`config.mk`:
```
export PLATFORM = ihp-sg13g2
export DESIGN_NAME = pkt_depacketizer
export DESIGN_NICKNAME = d
export VERILOG_FILES = /design/src/rtl/pkt_depacketizer.sv
export SDC_FILE = /design/constraint.sdc
export NUM_CORES = 1
export LEC_CHECK = 0
export ABC_AREA = 0
export BUFFER_PORTS_ARGS = -buffer_cell sg13g2_buf_2
export CAP_MARGIN = 20
export CORE_MARGIN = 22
export CORE_UTILIZATION = 59
export DETAILED_ROUTE_END_ITERATION = 7
export PLACE_DENSITY = 0.82
export SYNTH_ARGS = -nofsm -noshare
export SYNTH_HDL_FRONTEND = slang
export SYNTH_SLANG_ARGS = --single-unit
```
`constraint.sdc`:
```
create_clock -name clk_i -period 1.2 [get_ports clk_i]
set_input_delay 0.24 -clock clk_i [delete_from_list [all_inputs] [get_ports clk_i]]
set_output_delay 0.24 -clock clk_i [all_outputs]
set_load 0.05 [all_outputs]
```
`src/rtl/pkt_depacketizer.sv`:
```
// pkt_depacketizer
//   Memory-wrapper-side receiver for PE-to-memory packets. Accepts packets from
//   the network, keeps data packets addressed to this node, drops everything
//   else, and buffers {src, payload} in a small circular FIFO for the write path.
//
//   Optional feature macro: PKT_DEPKT_ERRCNT_EN adds the saturating
//   drop_count_o port and its counter.
//
// Ports
//   clk_i          clock, all state updates on the rising edge
//   reset_i        synchronous, active-high reset
//   pkt_in_i       packet: [32] type (0 = data), [31:28] dest, [27:24] src, [23:0] payload
//   pkt_valid_i    pkt_in_i valid
//   pkt_ready_o    block can accept a packet (FIFO not full)
//   data_out_o     payload at FIFO head
//   src_addr_o     source PE address of head entry
//   out_valid_o    FIFO non-empty
//   out_ready_i    consumer takes head entry
//   drop_pulse_o   one-cycle pulse per dropped packet
//   drop_count_o   saturating dropped-packet count (PKT_DEPKT_ERRCNT_EN only)

module pkt_depacketizer #(
    parameter int unsigned                  PACKET_WIDTH = 33,
    parameter int unsigned                  DATA_WIDTH   = 24,
    parameter int unsigned                  ADDR_WIDTH   = 4,
    parameter logic [ADDR_WIDTH-1:0]        MY_ADDR      = ADDR_WIDTH'(13),
    parameter int unsigned                  FIFO_DEPTH   = 4
) (
    input  logic                    clk_i,
    input  logic                    reset_i,
    input  logic [PACKET_WIDTH-1:0] pkt_in_i,
    input  logic                    pkt_valid_i,
    output logic                    pkt_ready_o,
    output logic [DATA_WIDTH-1:0]   data_out_o,
    output logic [ADDR_WIDTH-1:0]   src_addr_o,
    output logic                    out_valid_o,
    input  logic                    out_ready_i,
    output logic                    drop_pulse_o
`ifdef PKT_DEPKT_ERRCNT_EN
    ,
    output logic [7:0]              drop_count_o
`endif
);

    localparam int unsigned IDX_W = $clog2(FIFO_DEPTH);
    localparam int unsigned PTR_W = IDX_W + 1;

    typedef struct packed {
        logic [ADDR_WIDTH-1:0] src;
        logic [DATA_WIDTH-1:0] data;
    } entry_t;

    entry_t           mem_q [FIFO_DEPTH];
    logic [PTR_W-1:0] wr_ptr_q, wr_ptr_d;
    logic [PTR_W-1:0] rd_ptr_q, rd_ptr_d;
    logic [PTR_W-1:0] count_q, count_d;
    logic             pkt_ready_q, pkt_ready_d;
    logic             out_valid_q, out_valid_d;
    logic             drop_pulse_q, drop_pulse_d;

    logic             is_data_c;
    logic             accept_c;
    logic             push_c;
    logic             drop_c;
    logic             pop_c;
    entry_t           wr_entry_c;

    // Packet classification and handshakes
    always_comb begin
        is_data_c  = ~pkt_in_i[PACKET_WIDTH-1]
                   && (pkt_in_i[PACKET_WIDTH-2 -: ADDR_WIDTH] == MY_ADDR);
        accept_c   = pkt_valid_i && pkt_ready_q;
        push_c     = accept_c && is_data_c;
        drop_c     = accept_c && !is_data_c;
        pop_c      = out_valid_q && out_ready_i;
        wr_entry_c = '{src:  pkt_in_i[DATA_WIDTH +: ADDR_WIDTH],
                       data: pkt_in_i[DATA_WIDTH-1:0]};
    end

    // Pointer, occupancy and flag next-state; flags decode the next count so
    // pkt_ready/out_valid are registered with no path from out_ready_i
    always_comb begin
        wr_ptr_d     = wr_ptr_q;
        rd_ptr_d     = rd_ptr_q;
        count_d      = count_q;
        pkt_ready_d  = pkt_ready_q;
        out_valid_d  = out_valid_q;
        drop_pulse_d = drop_c;

        if (push_c) begin
            wr_ptr_d = (wr_ptr_q == PTR_W'(FIFO_DEPTH - 1)) ? '0 : wr_ptr_q + PTR_W'(1);
        end
        if (pop_c) begin
            rd_ptr_d = (rd_ptr_q == PTR_W'(FIFO_DEPTH - 1)) ? '0 : rd_ptr_q + PTR_W'(1);
        end

        case ({push_c, pop_c})
            2'b10:   count_d = count_q + PTR_W'(1);
            2'b01:   count_d = count_q - PTR_W'(1);
            default: count_d = count_q;
        endcase

        pkt_ready_d = (count_d != PTR_W'(FIFO_DEPTH));
        out_valid_d = (count_d != '0);
    end

    // State registers and FIFO storage
    always_ff @(posedge clk_i) begin
        if (reset_i) begin
            wr_ptr_q     <= '0;
            rd_ptr_q     <= '0;
            count_q      <= '0;
            pkt_ready_q  <= 1'b1;
            out_valid_q  <= 1'b0;
            drop_pulse_q <= 1'b0;
            for (int i = 0; i < int'(FIFO_DEPTH); i++) begin
                mem_q[i] <= '0;
            end
        end else begin
            wr_ptr_q     <= wr_ptr_d;
            rd_ptr_q     <= rd_ptr_d;
            count_q      <= count_d;
            pkt_ready_q  <= pkt_ready_d;
            out_valid_q  <= out_valid_d;
            drop_pulse_q <= drop_pulse_d;
            if (push_c) begin
                mem_q[wr_ptr_q[IDX_W-1:0]] <= wr_entry_c;
            end
        end
    end

`ifdef PKT_DEPKT_ERRCNT_EN
    logic [7:0] drop_count_q, drop_count_d;

    // Saturating drop counter, cleared only by reset
    always_comb begin
        drop_count_d = drop_count_q;
        if (drop_c && (drop_count_q != 8'hFF)) begin
            drop_count_d = drop_count_q + 8'd1;
        end
    end

    always_ff @(posedge clk_i) begin
        if (reset_i) begin
            drop_count_q <= '0;
        end else begin
            drop_count_q <= drop_count_d;
        end
    end

    assign drop_count_o = drop_count_q;
`endif

    // Head entry is read straight from storage so it holds while stalled
    assign data_out_o   = mem_q[rd_ptr_q[IDX_W-1:0]].data;
    assign src_addr_o   = mem_q[rd_ptr_q[IDX_W-1:0]].src;
    assign pkt_ready_o  = pkt_ready_q;
    assign out_valid_o  = out_valid_q;
    assign drop_pulse_o = drop_pulse_q;

endmodule

```
==> impl_metrics.json, run 1 <==
{
  "status": "finished, violations left",
  "violations": "fanout limit, setup timing",
  "area_growth_pct": 31.8,
  "p_sw_mw": 1.93,
  "cts_max_path_buffers": 3,
  "synth_cell_types": 32,
  "vias": 5216,
  "fin_ws_ps": -187,
  "finalPower_mw": 11.9,
  "utilization_pct": 80.2,
  "nNetsFinal": 893,
  "finalNonFillerCells": 858,
  "syn_area_per_cell_sq_um": 20.4,
  "hold_end": "mem_q[1][17]",
  "ff2ff_path_depth": 7,
  "rsz0062_at_grt": "yes",
  "peakVddDrop_mv": 13.1,
  "vias_per_cell": 6.08,
  "cts_sinks": 124,
  "dr.pass1.iters": 4,
  "grt_pass1_vias": 5250,
  "cts_tree": "built",
  "fin_crit_ps": 1390,
  "pin_count": 68,
  "ctsHoldBuffers": 0,
  "die_x_um": 184,
  "wl_per_cell_um": 30.2,
  "ant_nets": 0,
  "grt_pass1_wl_um": 38000,
  "p_int_mw": 9.98,
  "min_from": "pkt_in_i[17]",
  "gr-usage-all-layers_pct": 9.94,
  "taps": 0,
  "r2r-start": "pkt_ready_o",
  "clock_latency_ps": 370,
  "diodes": 0,
  "hold_viol_final": 0,
  "root_buffer": "buf_8",
  "layout-drive-gt1-share_pct": 20.6,
  "place_hpwl_um": 16200,
  "ys_top_cells_by_count": "dfrbpq_1, nand2_1, nand2b_1",
  "start_kind": "flop",
  "yosys.cell_count.top_type": "dfrbpq_1",
  "setup_viol": 28,
  "ys_seq_area_share_pct": 52.3,
  "combPwrFrac_pct": 5.6,
  "dieArea_sq_um": 34000,
  "start_util_pct": 60.9,
  "grt_start_max_net_pins": 17,
  "switching_share_pct": 16.2,
  "slew_headroom_pct": 91.1,
  "syn-instance-count": 570,
  "drtIter0Drc": 287,
  "maxCapViolations": 0,
  "clkPwrFrac_pct": 46.8,
  "drv_slew": 0,
  "endpoint_kind": "primary output",
  "period_share_pct": 116,
  "holdPathStages": 3,
  "r2r_end": "mem_q[1][24]",
  "holdCritPathClass": "input pin to flop",
  "leakage_nw": 385,
  "critPathMaxFanout": 8,
  "skew_ps": 9.58,
  "route.detailed.drc": 0,
  "netlist_top_cells_area": "dfrbpq_1, mux4_1, nand2b_1, o21ai_1, mux2_1",
  "synth-seq-cells": 124,
  "grt-ovfl-total": 0,
  "powerDensity_nw_per_um2": 779,
  "coreArea_sq_um": 19100,
  "synth_area_sq_um": 11600,
  "numPortBuffers": 67,
  "core.rowCount": 36,
  "pre_cts_ws_ps": -113,
  "cts_buffers": 49,
  "htree_num_levels": 5,
  "gp_congestion": 0.507,
  "dieHeight_um": 184,
  "yosysWarningCount": 1,
  "cp.arrival_ps": 1150,
  "worst-slew-pin-transition_ps": 223,
  "share_seq_of_total_power_pct": 47.6,
  "path_class": "flop to primary output",
  "max_freq_mhz": 721,
  "antenna_found_initial": 0,
  "synth_top_cell_by_area": "dfrbpq_1",
  "holdWs_ps": 59.2,
  "wl_um": 25900,
  "synth_top_area_share_pct": 52.3,
  "rrSetupSlack_ps": 0,
  "drv_fanout": 1,
  "synth-main-ff-cell": "dfrbpq_1",
  "dp_cells": 792,
  "worstPathRequired_ps": 960,
  "cts.reportedPaths.clkPinSlew_ps": 20
}
-- state kept, by name, summed over array words and instances (netlist names), named ones only --
name	flops
mem_q	112
drop_pulse_o	1
rd_ptr_q	2
count_q	3
wr_ptr_q	2
pkt_ready_o	1
out_valid_o	1
-- layout by cell type (no fill, tap or decap), types with 4 or more instances in the layout --
| master | count |
|---|---|
| and2_1 | 28 |
| buf_1 | 44 |
| buf_16 | 22 |
| buf_2 | 52 |
| buf_4 | 34 |
| buf_8 | 58 |
| dfrbpq_1 | 122 |
| inv_1 | 7 |
| mux2_1 | 35 |
| mux4_1 | 28 |
| nand2_1 | 86 |
| nand2b_1 | 86 |
| nand3_1 | 4 |
| nor2_1 | 12 |
| o21ai_1 | 84 |
| tiehi | 124 |
-- power groups by stage --
stage | Sequential, mW | Combinational (mW) | Clock, mW
floorplan | 5.72 | 0.462 | 0
global placement | 5.71 | 0.590 | 0
detailed placement | 5.71 | 0.601 | 0
CTS | 5.67 | 0.643 | 5.57
global route | 5.67 | 0.695 | 5.82
finish | 5.67 | 0.662 | 5.58
-- kinds of logic (layout without fill, tap and decap cells) --
kind of cell | after synthesis | count (layout) | synth area share, %
compound gates | 89 | 89 | 7.10
simple gates | 237 | 237 | 17.4
mux | 63 | 63 | 14.7
flops | 124 | 124 | 52.3
other cells | 1 | 124 | 0.0625
buf+inv | 52 | 217 | 7.89
xor+xnor | 4 | 4 | 0.500
-- stage by stage --
step,cell area [sq um],setup TNS (ps)
2_1_floorplan,12500,-1020
3_3_place_gp,13300,-3670
3_5_place_dp,13300,-6710
4_1_cts,15100,-4280
5_1_grt,15300,-6700
6_report,15300,-3920
-- layer usage --
layer,global-route usage (%),vias up,wire [um]
Metal1,-,2533,-
Metal3,14.4,216,10300
Metal2,26.7,2467,14400
Metal4,0.147,0,1240
Metal5,0,-,0
-- critical path, stage by stage, from the launching register on --
cell      delay, ps
dfrbpq_2        220
buf_16          100
buf_16           80
mux4_1          260
buf_4           120
-- what timing repair did --
action,4_1_cts,5_1_grt
setup buffers,2,12
gates resized for setup,39,19
pin swaps,1,5
setup endpoints to repair,29,86
-- area by class of cell --
class | instances | area [sq um]
repair buffers | 161 | 2150
clock inverters | 4 | 21.8
fillers | 642 | 3770
clock buffers | 49 | 1500
tie cells | 124 | 900
inverters | 3 | 16.3
flip-flops and latches | 124 | 6080
multi-input cells | 393 | 4630
-- worst max path at each step --
stage / from / endpoint / slack [ps] / cells after the start
2_1_floorplan: flop / data_out_o[10] / -50 / 3
3_3_place_gp: reset_i / mem_q[1][26] / -70 / 7
3_5_place_dp: pkt_in_i[29] / mem_q[2][21] / -110 / 7
4_1_cts: flop / data_out_o[21] / -190 / 4
5_1_grt: flop / src_addr_o[1] / -240 / 4
6_report: flop / src_addr_o[1] / -190 / 4
No activity file was read; power rests on OpenSTA's default activity.
==> inputs of run 2 (changes only) <==
--- a/config.mk
+++ b/config.mk
@@ -8,10 +8,12 @@
 export ABC_AREA = 0
 export BUFFER_PORTS_ARGS = -buffer_cell sg13g2_buf_2
 export CAP_MARGIN = 20
+export CELL_PAD_IN_SITES_DETAIL_PLACEMENT = 1
+export CELL_PAD_IN_SITES_GLOBAL_PLACEMENT = 2
 export CORE_MARGIN = 22
-export CORE_UTILIZATION = 59
+export CORE_UTILIZATION = 42
 export DETAILED_ROUTE_END_ITERATION = 7
-export PLACE_DENSITY = 0.82
+export PLACE_DENSITY_LB_ADDON = 0.1
 export SYNTH_ARGS = -nofsm -noshare
 export SYNTH_HDL_FRONTEND = slang
 export SYNTH_SLANG_ARGS = --single-unit
==> run 2 against run 1 <==
The run still ends with fanout limit, setup timing unresolved. Combinational power grew 2%. Hold slack lost 7.4 ps. Non-clock buffer count shrank 6. Register-to-register slack gained 60 ps. Via count shrank 9.0%. Count of clock-buffer cells in the layout is the same. Cell count shrank 0.70%. Clock power is essentially flat. Sequential cell count is the same. Critical endpoint is now src_addr_o[0].
==> impl_metrics.json, run 2 (synthesized netlist as in run 1, its figures left out) <==
{
  "status": "finished, violations left",
  "violations": "fanout limit, setup timing",
  "cp.arrival_ps": 1130,
  "powerDensity_nw_per_um2": 772,
  "leakage_nw": 765,
  "max_freq_mhz": 730,
  "cts.reportedPaths.clkPinSlew_ps": 20,
  "wl_metal3_um": 10100,
  "wl_per_cell_um": 27.8,
  "cts_tree": "built",
  "utilization_pct": 57.2,
  "clock_latency_ps": 370,
  "reg.largest.list": "mem_q: 112 flops, count_q: 3 flops",
  "die_x_um": 210,
  "antenna_found_initial": 0,
  "coreArea_sq_um": 27000,
  "dr.pass1.iters": 4,
  "place_hpwl_um": 17600,
  "vias": 4747,
  "layout-drive-gt1-share_pct": 21.2,
  "wl_metal2_um": 13000,
  "core.rowCount": 43,
  "critPathMaxFanout": 7,
  "route.detailed.drc": 0,
  "start_util_pct": 43.0,
  "slew_headroom_pct": 92.2,
  "rsz0062_at_grt": "yes",
  "dieArea_sq_um": 44200,
  "dieHeight_um": 210,
  "grt-ovfl-total": 0,
  "grt_pass1_vias": 5349,
  "gp_congestion": 0.520,
  "grt_pass1_wl_um": 36800,
  "area_growth_pct": 33.1,
  "regMostFlops": "mem_q",
  "endpoint_kind": "primary output",
  "ant_nets": 0,
  "start_kind": "flop",
  "wl_um": 23700,
  "cts_max_path_buffers": 3,
  "peakVddDrop_mv": 15.0,
  "skew_ps": 4.20,
  "numPortBuffers": 67,
  "pin_count": 68,
  "taps": 0,
  "drtIter0Drc": 121,
  "tns_ps": -3730,
  "vias_per_cell": 5.57,
  "largest_register_ffs": 112,
  "fin_crit_ps": 1370,
  "worstPathRequired_ps": 960,
  "drv_slew": 0,
  "fin_ws_ps": -170,
  "final_common_cell": "tiehi",
  "setup_viol": 28,
  "hold_viol_final": 0,
  "layout_common_cells": "tiehi, dfrbpq_1, nand2b_1, nand2_1, o21ai_1",
  "root_buffer": "buf_8",
  "gr-usage-all-layers_pct": 7.28,
  "ctsHoldBuffers": 0,
  "htree_num_levels": 5,
  "nNetsFinal": 887,
  "place_area_sq_um": 13400,
  "worst-slew-pin-transition_ps": 195,
  "cts_sinks": 124,
  "rrSetupSlack_ps": 60,
  "period_share_pct": 114,
  "final_area_sq_um": 15400,
  "grt_start_max_net_pins": 17,
  "diodes": 0,
  "drv_fanout": 1,
  "holdCritPathClass": "input pin to flop",
  "dr_wl_metal4_um": 542,
  "cts_buffers": 49,
  "maxCapViolations": 0,
  "fillers": 1681,
  "path_class": "flop to primary output"
}
==> run 2: routing by layer <==
layer	global-route usage, %	part of all wire, %	up-vias
Metal1	-	-	2502
Metal2	18.5	55	2180
Metal3	11.3	43	65
Metal4	0.170	2.3	0
Metal5	0	0	-
==> run 2: worst paths after layout <==
check / depth (start not counted) / end / start
max: 4 / src_addr_o[0] / flop
min: 3 / mem_q[0][14] / pkt_in_i[14]
max reg2reg: 8 / mem_q[0][7] / pkt_ready_o
min reg2reg: 2 / mem_q[2][7] / mem_q[2][7]
==> run 2: final cells by class <==
cell class	instances	area (sq um)	share of cell area, %
Clock buffer	49	1500	9.74
Tie cell	124	900	5.83
Inverter	3	16.3	0.106
Multi-Input combinational cell	393	4630	30.0
Sequential cell	124	6080	39.4
Clock inverter	4	21.8	0.141
Timing Repair Buffer	155	2290	14.8
==> run 2: what timing repair did <==
action	CTS	global route
endpoints found under the hold margin	0	0
pin swaps	0	5
endpoints found under the setup margin	28	83
gates resized for setup	49	20
setup buffers	0	4
==> run 2: worst max-delay path, stage by stage (launching register included) <==
cell	delay [ps]
dfrbpq_2	220
buf_16	100
buf_16	80
mux4_1	250
buf_8	110
==> run 2: stage by stage <==
stage          std cells  hold slack (ps)  total power, mW  setup WS [ps]
2_1_floorplan        693              277             6.18          -51.1
3_3_place_gp         795              288             6.33          -67.0
3_5_place_dp         795              290             6.34           -117
4_1_cts              848             32.8             12.0           -189
5_1_grt              852             27.2             12.3           -233
6_report             852             51.8             11.9           -170
==> run 2: where the power goes <==
| group | switching, mW | internal (mW) | total (mW) |
|---|---|---|---|
| registers | 0.0223 | 5.65 | 5.68 |
| clock network | 1.62 | 3.95 | 5.58 |
| logic | 0.274 | 0.403 | 0.677 |
| total | 1.92 | 10.0 | 11.9 |
